<file path="src/rtl/log_readout_sequencer.sv">
// log_readout_sequencer: starts one RAM log capture per host command, waits the capture window,
// then reads len words back from the RAM and streams them over valid/ready.
// Ports: clk/i_reset (async, active-low); i_cmd_valid/o_cmd_ready/i_cmd_sel/i_cmd_len command;
// i_abort cancels a running command; o_data_sel_for_log/o_en_write/o_en_read/o_read_adrs drive
// the logger; i_ram_data is RAM read data; o_data/o_valid/i_ready stream out;
// o_busy/o_done/o_err report status.
module log_readout_sequencer #(
    parameter int RAM_WIDTH    = 32,
    parameter int RAM_DEPTH    = 32768,
    parameter int READ_LATENCY = 1,
    parameter int CAPTURE_WAIT = 1048576,
    localparam int ADDR_W      = $clog2(RAM_DEPTH)
) (
    input  logic                 clk,
    input  logic                 i_reset,
    input  logic                 i_cmd_valid,
    output logic                 o_cmd_ready,
    input  logic [2:0]           i_cmd_sel,
    input  logic [ADDR_W:0]      i_cmd_len,
    input  logic                 i_abort,
    output logic [2:0]           o_data_sel_for_log,
    output logic                 o_en_write,
    output logic                 o_en_read,
    output logic [ADDR_W-1:0]    o_read_adrs,
    input  logic [RAM_WIDTH-1:0] i_ram_data,
    output logic [RAM_WIDTH-1:0] o_data,
    output logic                 o_valid,
    input  logic                 i_ready,
    output logic                 o_busy,
    output logic                 o_done,
    output logic                 o_err
);
    localparam int CNT_W = $clog2(CAPTURE_WAIT + READ_LATENCY) + 1;
    localparam logic [CNT_W-1:0] CAP_LAST = CNT_W'(CAPTURE_WAIT - 1);
    localparam logic [CNT_W-1:0] LAT_LAST = CNT_W'(READ_LATENCY - 1);
    localparam logic [ADDR_W:0]  DEPTH_L  = (ADDR_W + 1)'(RAM_DEPTH);

    typedef enum logic [2:0] {S_IDLE, S_ARM, S_CAPTURE, S_READ, S_WAIT, S_OUT, S_DONE} state_t;

    state_t              state, nxt;
    logic [CNT_W-1:0]    cnt;
    logic [ADDR_W-1:0]   addr;
    logic [ADDR_W:0]     len_q;
    logic [2:0]          sel_q;
    logic                err_q, rd_q;
    logic                cmd_bad, accept, abort_hit, last;

    always_comb begin
        cmd_bad   = i_cmd_sel == 3'd0 || i_cmd_sel > 3'd3 || i_cmd_len == '0;
        accept    = state == S_IDLE && i_cmd_valid;
        abort_hit = i_abort && state != S_IDLE && state != S_DONE;
        // addr doubles as the delivered-word count
        last      = {1'b0, addr} == len_q - (ADDR_W + 1)'(1);
        nxt       = state;
        case (state)
            S_IDLE:    nxt = i_cmd_valid ? (cmd_bad ? S_DONE : S_ARM) : S_IDLE;
            S_ARM:     nxt = S_CAPTURE;
            S_CAPTURE: nxt = cnt == CAP_LAST ? S_READ : S_CAPTURE;
            S_READ:    nxt = S_WAIT;
            S_WAIT:    nxt = cnt == LAT_LAST ? S_OUT : S_WAIT;
            S_OUT:     nxt = i_ready ? (last ? S_DONE : S_READ) : S_OUT;
            default:   nxt = S_IDLE;
        endcase
        if (abort_hit) nxt = S_DONE;
        o_cmd_ready        = state == S_IDLE;
        o_busy             = state != S_IDLE;
        o_en_write         = state == S_ARM;
        o_en_read          = rd_q;
        o_read_adrs        = addr;
        o_valid            = state == S_OUT;
        o_done             = state == S_DONE;
        o_err              = state == S_DONE && err_q;
        o_data_sel_for_log = state != S_IDLE ? sel_q : 3'd0;
    end

    always_ff @(posedge clk or negedge i_reset) begin
        if (!i_reset) begin
            state  <= S_IDLE;
            cnt    <= '0;
            addr   <= '0;
            len_q  <= '0;
            sel_q  <= '0;
            err_q  <= 1'b0;
            rd_q   <= 1'b0;
            o_data <= '0;
        end else begin
            state <= nxt;
            cnt   <= (nxt == state && (state == S_CAPTURE || state == S_WAIT)) ? cnt + CNT_W'(1) : '0;
            if (accept) begin
                sel_q <= i_cmd_sel;
                len_q <= i_cmd_len > DEPTH_L ? DEPTH_L : i_cmd_len;
            end
            err_q <= accept ? cmd_bad : abort_hit ? 1'b1 : state == S_DONE ? 1'b0 : err_q;
            // read enable held from the first READ until DONE exits so the logger stays frozen
            rd_q  <= nxt == S_READ ? 1'b1 : state == S_DONE ? 1'b0 : rd_q;
            addr  <= state == S_IDLE ? '0 :
                     (state == S_OUT && i_ready && !i_abort && !last) ? addr + ADDR_W'(1) : addr;
            if (state == S_WAIT && cnt == LAT_LAST) o_data <= i_ram_data;
        end
    end
endmodule

</file>
<file path="config.mk">
export PLATFORM = ihp-sg13g2
export DESIGN_NAME = log_readout_sequencer
export DESIGN_NICKNAME = d
export VERILOG_FILES = /design/src/rtl/log_readout_sequencer.sv
export SDC_FILE = /design/constraint.sdc
export NUM_CORES = 1
export LEC_CHECK = 0
export ABC_CLOCK_PERIOD_IN_PS = 1660
export BUFFER_PORTS_ARGS = -buffer_cell sg13g2_buf_4
export CORE_AREA = 24 24 158 161
export CTS_CLUSTER_DIAMETER = 120
export DETAILED_ROUTE_END_ITERATION = 8
export DIE_AREA = 0 0 182 185
export GPL_TIMING_DRIVEN = 0
export HOLD_SLACK_MARGIN = 0.12
export PLACE_DENSITY = 0.88
export SETUP_SLACK_MARGIN = 0.15
export SKIP_LAST_GASP = 1
export SYNTH_ARGS = -nofsm -noshare
export SYNTH_HDL_FRONTEND = slang
export SYNTH_SLANG_ARGS = --single-unit
</file>
<file path="constraint.sdc">
create_clock -name clk -period 1.66 [get_ports clk]
set_input_delay 0.166 -clock clk [delete_from_list [all_inputs] [get_ports clk]]
set_output_delay 0.166 -clock clk [all_outputs]
set_load 0.01 [all_outputs]
</file>
==> out/summary.txt, run 1 <==
CTS root buffer: buf_4
Synth Net Count: 546
Starting density of the core: 0.498
DRT iter0 DRCs: 463
Crit-path max FO: 7
Metal4 wire len: 2220 um
Max-slew violations: 0
Status: complete, but fails checks
Failing checks: fanout limit, setup timing
Most used cell, CP: a21oi_2
Critical Path Sink Type: flip-flop
Type of origin of the critical path: flip-flop
Clk buf depth: 2
DRC Markers: 0
CTS tree: done
Layout area overhead: 46.1%
Worst slew pin tran: 307 ps
# setup viols final: 35
Vias in the first global route: 4834
Setup CP Type: reg -> reg
Die width: 182 um
Flop and latch count out of synthesis: 93
Num rows: 35
Metal2 WL: 13500 um
Leakage: 442 nW
Pwr Total: 8.83 mW
Metal3 routed WL: 10200 um
First-pass GRT wire length: 36700 um
All-layer global routing usage: 0.0972
Arr. time, crit path: 2000 ps
Max Cap Violations: 0
H-tree levels: 4
Worst EP required: 1870 ps
Cell Area, Placed: 10700 um^2
Ys Warns: 1
Setup TNS: -1720 ps
Clock Skew: 9.05 ps
Worst path max stage delay: 210 ps
Maximum vdd drop: 9220 uV
I/O pins: 113
Num CTS Buffers: 17
Fmax: 559 MHz
Primary flip-flop cell chosen by synthesis mapping: dfrbpq_1
Fin worst setup slack: -129 ps
Clk Latency, worst-skew pair: 340 ps
Synth area leader: dfrbpq_1
Slowest cell on the critical path: and4_1
Tap Cells: 0
Post-route cell area: 12900 um^2
PD cells: 686 nW/um^2
IO Port Bufs: 112
GR Overflow Total: 0
CTS sink count: 93
Yosys top cell area share: 0.517
Final Wtd Congestion: 0.584
Post-Syn Area: 8820 um^2
Initial antenna violation count: 0
Fin crit share: 1.08
Clk pin slew, worst setup/hold paths: 40 ps
Top cells by area, synth: dfrbpq_1 52%, mux2_1 8.8%, nor2_1 3.7%
Synth unique cells: 39
Final Hold Vio Count: 0
Syn Inst Count: 490
Worst path cell trace: buf_8, nor4_2, nand4_1, buf_2, mux2_2, a22oi_1, and4_1, a21oi_2, buf_1, a21o_1, a21oi_2
Uppermost layer routed: Metal5
HP Class: in -> reg
Wire per inst: 34.0 um
Max-fanout violation count: 1
Via Count: 5139
Post-layout minimum cycle time: 1790 ps
Die Area: 33700 um^2
RSZ-0062 raised after global routing: yes
DR pass1 iterations: 4
Vias per Instance: 6.74
Avg Inst Size Synth: 18.0 um^2
Largest net degree at the start of global routing: 17
Final layout net count: 817
Count leader, synth: dfrbpq_1
Max_slew headroom: 0.878
Fraction of layout cells with a size suffix above 1: 0.315
Post-DP HPWL: 15400 um
Antenna Cells: 0
Register area share after synthesis: 0.517
Final wirelength: 25900 um
Chip height: 185 um
Most common library cells after synthesis: 93 x dfrbpq_1, 45 x nor2_1, 43 x mux2_1, 39 x nand2_1, 27 x nand3_1
Final core occ: 0.727
CORE AREA: 17700 um^2
Detail Route Antenna Nets: 0
-- stage by stage --
| step | setup slack, ps | hold WS (ps) | std cells |
|---|---|---|---|
| floorplan | 155 | 263 | 490 |
| global placement | -11.9 | 285 | 602 |
| detailed placement | -247 | 294 | 633 |
| CTS | 96.3 | 128 | 740 |
| global route | -224 | 150 | 762 |
| finish | -129 | 153 | 762 |
-- timing repair --
| item | CTS | global route |
|---|---|---|
| gates resized for setup | 70 | 37 |
| setup buffers | 35 | 22 |
| hold buffers | 52 | 0 |
| endpoints found under the setup margin | 69 | 74 |
| endpoints found under the hold margin | 51 | 0 |
| pin swaps | 50 | 40 |
-- layer usage --
metal   GRT usage  vias to the layer above
Metal1          -                     2313
Metal2      0.268                     2464
Metal3      0.133                      358
Metal4    0.00553                        4
Metal5          0                        -
-- state kept, by name (all words and copies together), names as in the netlist --
signal       count
o_data          32
cnt             22
len_q           16
o_read_adrs     15
sel_q            3
state            3
err_q            1
o_en_read        1
-- final cells by class --
class / instances / area [um^2]
Timing Repair Buffer: 252 / 3330
Fill cell: 644 / 4830
Clock inverter: 3 / 16.3
Sequential cell: 93 / 4580
Buffer: 28 / 386
Multi-Input combinational cell: 345 / 4050
Clock buffer: 17 / 392
Inverter: 24 / 131
-- power by group --
part | total, mW | internal [mW] | switching (mW)
logic | 3.23 | 1.79 | 1.44
clock network | 1.34 | 0.734 | 0.606
registers | 4.26 | 3.93 | 0.327
total | 8.83 | 6.46 | 2.38
-- worst max-delay path: cells and delay by family (launching register included) --
kind,cells,cell delay [ps]
and+or+nand+nor,3,550
AOI/OAI and AO/OA,4,470
muxes,1,150
DFF,1,190
buffers and inverters,3,300
-- cell families (layout without fill, tap and decap cells) --
family,after synthesis,after routing,share of synthesized area
simple gates,222,222,0.236
flops,93,93,0.517
buf+inv,52,324,0.0510
compound gates,50,50,0.0574
mux,44,44,0.0907
xor+xnor,29,29,0.0477
-- layout by cell type, fill, tap and decap left out, types with 15 or more instances in the layout --
cell,netlist,layout
buf_4,3,122
buf_1,17,81
dfrbpq_1,93,79
dlygate4sd3_1,0,52
mux2_1,43,43
nand2_1,39,34
inv_1,24,27
nand3_1,27,27
nor2_2,1,25
buf_8,3,23
nor2_1,45,21
o21ai_1,21,21
nand4_1,17,17
xnor2_1,15,15
-- final timing paths --
kind                          startpoint  depth (start not counted)  slack, ps        endpoint
max                             len_q[6]                         11       -130  o_read_adrs[8]
min                        i_cmd_len[15]                          4        150        len_q[0]
max in group asynchronous        i_reset                          5        690      o_data[27]
min in group asynchronous        i_reset                          3        400         cnt[11]
min reg2reg                        err_q                          2        300           err_q
max reg2reg                     len_q[6]                         11       -130  o_read_adrs[8]
Power figures use the tool's default switching activity.
==> inputs of run 2 (changes only) <==
BUFFER_PORTS_ARGS = -buffer_cell sg13g2_buf_2   (was -buffer_cell sg13g2_buf_4)
==> out/summary.txt, run 2 (synthesis gave the netlist of run 1 again) <==
Status: complete, but fails checks
Failing checks: fanout limit, setup timing
Worst Hold Endpoint: o_read_adrs[9]
Worst slew pin tran: 317 ps (+9.87 ps)
DRC Markers: 0 (unchanged)
Largest register FFs: 32 (unchanged)
Largest net degree at the start of global routing: 17 (unchanged)
Fin crit share: 1.09 (+0.00844)
Final layout net count: 816 (-0.12%)
DRT iter0 DRCs: 637 (+38%)
I/O pins: 113 (unchanged)
Hold depth: 4 (unchanged)
CORE AREA: 17700 um^2 (unchanged)
Type of origin of the critical path: flip-flop
Worst R2R End: o_read_adrs[13]
CTS root buffer: buf_4
Post-layout minimum cycle time: 1800 ps (+14.0 ps)
Worst EP required: 1880 ps (about the same)
Die width: 182 um (unchanged)
Largest registers: o_data (32), cnt (22), len_q (16)
Hold Startpoint: i_ready
Max-fanout violation count: 1 (unchanged)
GR Overflow Total: 0 (unchanged)
Maximum vdd drop: 9060 uV (-1.8%)
Max Cap Violations: 0 (unchanged)
# setup viols final: 33 (-5.7%)
Most frequent cells in the layout: 134 x buf_2, 75 x dfrbpq_1, 72 x buf_1
Fraction of layout cells with a size suffix above 1: 0.329 (+0.0136)
Clock Skew: 8.63 ps (-0.425 ps)
Starting density of the core: 0.498 (unchanged)
RSZ-0062 raised after global routing: yes
Clk Latency, worst-skew pair: 340 ps (about the same)
Worst path cell trace: nor2b_2, nand2_2, nor4_2, nand4_1, buf_1, buf_2, or3_1, or4_1, nand2_1
PD cells: 705 nW/um^2 (+2.8%)
Worst r2r path cells: 9 (-2)
Tap Cells: 0 (unchanged)
Num rows: 35 (unchanged)
Largest Register: o_data
Buf+Inv Stages, Crit Path: 2 (-1)
First-pass GRT wire length: 35500 um (-3.3%)
Fmax: 555 MHz (-0.78%)
Max-slew violations: 0 (unchanged)
Leakage: 462 nW (+4.5%)
Arr. time, crit path: 2020 ps (+20 ps)
Family with the most delay on the worst path: simple AND/OR/NAND/NOR gates
Worst path max stage delay: 270 ps (+60 ps)
Post-DP HPWL: 15300 um (-1.1%)
Initial antenna violation count: 0 (unchanged)
Pwr Total: 8.69 mW (-1.6%)
Most common cell after layout, fill and taps aside: buf_2
IO Port Bufs: 112 (unchanged)
Filler instances: 692 (+7.5%)
Final wirelength: 25900 um (about the same)
Cell Area, Placed: 10100 um^2 (-5.7%)
Num CTS Buffers: 17 (unchanged)
Layout area overhead: 39.8%
Final Hold Vio Count: 0 (unchanged)
Vias in the first global route: 4784 (-1.0%)
Max_slew headroom: 0.874 (-0.00394)
Antenna Cells: 0 (unchanged)
All-layer global routing usage: 0.0938 (-0.00342)
R2R Setup Slk: -140 ps (about the same)
Final Wtd Congestion: 0.592 (+1.4%)
Critical Path Sink Type: flip-flop
Clk pin slew, worst setup/hold paths: 40 ps (about the same)
H-tree levels: 4 (unchanged)
HP Class: in -> reg
Post-route cell area: 12300 um^2 (-4.3%)
Vias per Instance: 6.80 (+0.85%)
Chip height: 185 um (unchanged)
DR pass1 iterations: 4 (unchanged)
Wire per inst: 34.1 um (+0.22%)
Die Area: 33700 um^2 (unchanged)
CTS tree: done
Fin worst setup slack: -143 ps (-14.0 ps)
Setup CP Type: reg -> reg
Clk buf depth: 2 (unchanged)
Slowest cell on the critical path: nor4_2
Worst reg2reg startpoint: state[2]
CTS sink count: 93 (unchanged)
Crit-path max FO: 5 (-2)
Via Count: 5176 (+0.72%)
Detail Route Antenna Nets: 0 (unchanged)
[run 2: cell types whose count changed in the layout (fill, tap and decap cells not counted), sizes merged]
cell and delta:
dlygate4sd3 -1
[run 2: final cells by class]
class	count	area, um^2	area share
Multi-Input combinational cell	345	4020	0.326
Buffer	28	390	0.0316
Clock buffer	17	392	0.0318
Clock inverter	3	16.3	0.00132
Sequential cell	93	4590	0.372
Inverter	24	132	0.0107
Timing Repair Buffer	251	2790	0.226
[run 2: worst min-delay path, cell delays in order]
cell and delay, ps:
buf_2 80, nand2_1 60, nor3_2 40, mux2_1 90
[run 2: how the worst max path moves through the flow]
stage	start	end	slack (ps)	depth (start not counted)
2_1_floorplan	len_q[9]	o_read_adrs[14]	150	9
5_1_grt	len_q[8]	o_read_adrs[0]	-240	10
3_5_place_dp	len_q[0]	o_read_adrs[12]	-310	12
6_report	state[2]	o_read_adrs[13]	-140	9
4_1_cts	cnt[0]	cnt[11]	80	13
3_3_place_gp	len_q[9]	o_read_adrs[14]	-30	9
[run 2: through the flow]
stage	worst slack (ps)	util	TNS, ps	instances	hold WS [ps]
3_5_place_dp	-313	0.568	-6970	633	295
5_1_grt	-237	0.696	-4910	761	154
2_1_floorplan	155	-	0	490	263
4_1_cts	77.8	0.675	0	745	130
3_3_place_gp	-26.7	0.555	-26.7	602	285
6_report	-143	0.696	-1110	761	157
[run 2: what timing repair did]
| action | 4_1_cts | 5_1_grt |
|---|---|---|
| setup buffers | 41 | 16 |
| hold endpoints to repair | 51 | 0 |
| gates cloned | 0 | 0 |
| gates resized for setup | 67 | 50 |
| endpoints found under the setup margin | 68 | 76 |
| hold buffers | 51 | 0 |
| pin swaps | 44 | 34 |
[run 2: metal layers]
metal,up-vias,wire length (um),global-route usage
Metal5,-,92,0
Metal4,14,2740,0.00648
Metal3,403,9960,0.130
Metal2,2444,13200,0.255
Metal1,2315,-,-
[run 2: power by group]
group	internal, mW	total (mW)	switching (mW)
clock	0.733	1.32	0.585
combinational	1.67	3.15	1.49
sequential	3.94	4.22	0.280
total	6.34	8.69	2.35
==> inputs of run 3 (changes only) <==
CELL_PAD_IN_SITES_DETAIL_PLACEMENT = 0   (was default)
CELL_PAD_IN_SITES_GLOBAL_PLACEMENT = 1   (was default)
CORE_AREA = 24 24 174 177   (was 24 24 158 161)
DIE_AREA = 0 0 198 201   (was 0 0 182 185)
==> out/summary.txt, run 3 (synthesis gave the netlist of run 1 again) <==
Status: complete, but fails checks
Failing checks: fanout limit
Layout area overhead: 43.0%
Crit-path max FO: 2 (-3)
Fraction of layout cells with a size suffix above 1: 0.310 (-0.0186)
Flop pwr share: 0.456 (-0.029)
Metal4 wire len: 739 um (-73%)
Worst EP required: 1840 ps (-40 ps)
Clock share of power: 0.230 (+0.078)
Slowest cell on the critical path: dfrbpq_2
Die width: 198 um (+8.8%)
Non-filler cells, final: 768 (+0.92%)
Max_slew headroom: 0.870 (-0.00380)
Largest register FFs: 32 (unchanged)
Num rows: 39 (+11%)
Clk Latency, worst-skew pair: 300 ps (-40 ps)
Post-route cell area: 12600 um^2 (+2.3%)
Worst path cell trace: and3_1, buf_8, nand4_1, buf_2, nor4_2, and2_2, nand4_1, buf_2, nand2_2, buf_1, buf_1, buf_1, buf_1, buf_1, a21o_1
Type of origin of the critical path: flip-flop
I/O pins: 113 (unchanged)
Final layout net count: 823 (+0.86%)
Max Cap Violations: 0 (unchanged)
Metal3 routed WL: 9280 um (-6.8%)
Placed cell count: 632 (-0.16%)
Largest Register: o_data
Filler instances: 1104 (+60%)
Final Hold Vio Count: 0 (unchanged)
Clock Skew: 6.47 ps (-2.15 ps)
First-pass GRT wire length: 32300 um (-9.0%)
RSZ-0062 raised after global routing: yes
Critical Path Sink Type: flip-flop
Setup CP Type: reg -> reg
All-layer global routing usage: 0.0717 (-0.0221)
HP Class: in -> reg
Final wirelength: 21500 um (-17%)
H-tree levels: 4 (unchanged)
Setup TNS: 0 ps (+1110 ps)
Final Wtd Congestion: 0.591 (-0.20%)
Starting density of the core: 0.399 (-0.0983)
Die Area: 39800 um^2 (+18%)
Sw Share: 0.245 (-0.0257)
Family with the most delay on the worst path: simple AND/OR/NAND/NOR gates
PD cells: 730 nW/um^2 (+3.6%)
Detail Route Antenna Nets: 0 (unchanged)
Vias per Instance: 5.99 (-12%)
Clk buf depth: 2 (unchanged)
Tap Cells: 0 (unchanged)
Fmax: 606 MHz (+9.2%)
Vias in the first global route: 4561 (-4.7%)
Chip height: 201 um (+8.6%)
Largest registers: o_data (32), cnt (22), len_q (16)
Clk pin slew, worst setup/hold paths: 30 ps (about the same)
Maximum vdd drop: 13000 uV (+44%)
Psw: 2.26 mW (-4.1%)
CORE AREA: 22100 um^2 (+25%)
Most common cell after layout, fill and taps aside: buf_2
Buf+Inv Stages, Crit Path: 8 (+6)
Fin crit share: 0.994 (-0.0916)
Via Count: 4600 (-11%)
Wire per inst: 28.0 um (-18%)
CTS tree: done
Post-layout minimum cycle time: 1650 ps (-152 ps)
Arr. time, crit path: 1830 ps (-190 ps)
Most used cell, CP: buf_1
Worst slew pin tran: 326 ps (+9.53 ps)
Worst path max stage delay: 180 ps (-90 ps)
Logic gate share of total power: 0.314 (-0.049)
Initial antenna violation count: 0 (unchanged)
DR pass1 iterations: 4 (unchanged)
Post-DP HPWL: 15100 um (-1.4%)
Leakage: 705 nW (+53%)
Antenna Cells: 0 (unchanged)
Most frequent cells in the layout: 128 x buf_2, 87 x buf_1, 78 x dfrbpq_1
Largest net degree at the start of global routing: 17 (unchanged)
DRC Markers: 0 (unchanged)
Final hold slack: 186 ps (+29.4 ps)
CTS sink count: 93 (unchanged)
Cell Area, Placed: 10100 um^2 (about the same)
P_int: 6.95 mW (+9.7%)
Metal2 WL: 11400 um (-13%)
DRT iter0 DRCs: 274 (-57%)
# setup viols final: 0 (-100%)
IO Port Bufs: 112 (unchanged)
CTS root buffer: buf_8
Num CTS Buffers: 17 (unchanged)
GR Overflow Total: 0 (unchanged)
Max-slew violations: 0 (unchanged)
Max-fanout violation count: 1 (unchanged)
## run 3: what timing repair did
item / 4_1_cts / 5_1_grt
pin swaps: 47 / 50
setup buffers: 47 / 19
resized for setup: 63 / 38
endpoints found under the hold margin: 50 / 0
hold buffers: 50 / 0
setup endpoints to repair: 71 / 74
## run 3: per-layer routing
metal   part of all wire  vias up  global-route usage
Metal2              0.53     2129               0.187
Metal5           0.00088        -                   0
Metal4             0.034        2            0.000793
Metal1                 -     2330                   -
Metal3              0.43      139               0.109
## run 3: worst min-delay path: cells and delay by family
kind                   cells  cell delay, ps
AO/OA/AOI/OAI              1              60
buffers and inverters      2             140
AND/OR/NAND/NOR            1              80
## run 3: per-stage QoR
step           utilization  power, mW  setup WS (ps)
6_report             0.571       9.21           9.35
5_1_grt              0.571       9.60          -88.8
4_1_cts              0.559       9.09           74.7
3_5_place_dp         0.455       6.56           -316
3_3_place_gp         0.445       6.43          -74.8
2_1_floorplan            -       5.66            155
## run 3: final cells by class
| class | instances | area [um^2] | area share |
|---|---|---|---|
| flip-flops and latches | 93 | 4580 | 0.363 |
| multi-input cells | 345 | 4010 | 0.318 |
| repair buffers | 258 | 2740 | 0.217 |
| clock buffers | 17 | 749 | 0.0594 |
| plain buffers | 28 | 385 | 0.0305 |
| inverters | 24 | 131 | 0.0104 |
| clock inverters | 3 | 16.3 | 0.00129 |
## run 3: final timing paths
check / startpoint / cells past startpoint / endpoint / slack (ps)
min in group asynchronous: i_reset / 2 / o_data[31] / 270
worst min register to register: err_q / 2 / err_q / 300
worst max-delay path: cnt[0] / 15 / state[0] / 9
worst min-delay path: i_cmd_len[15] / 4 / len_q[0] / 190
worst max register to register: cnt[0] / 15 / state[0] / 9
max in group asynchronous: i_reset / 4 / o_data[4] / 820
## run 3: power groups by stage
stage / combinational [mW] / sequential (mW) / clock, mW
3_5_place_dp: 2.34 / 4.22 / 0
4_1_cts: 2.75 / 4.19 / 2.15
6_report: 2.89 / 4.20 / 2.12
2_1_floorplan: 1.42 / 4.24 / 0
3_3_place_gp: 2.24 / 4.20 / 0
5_1_grt: 3.14 / 4.24 / 2.22
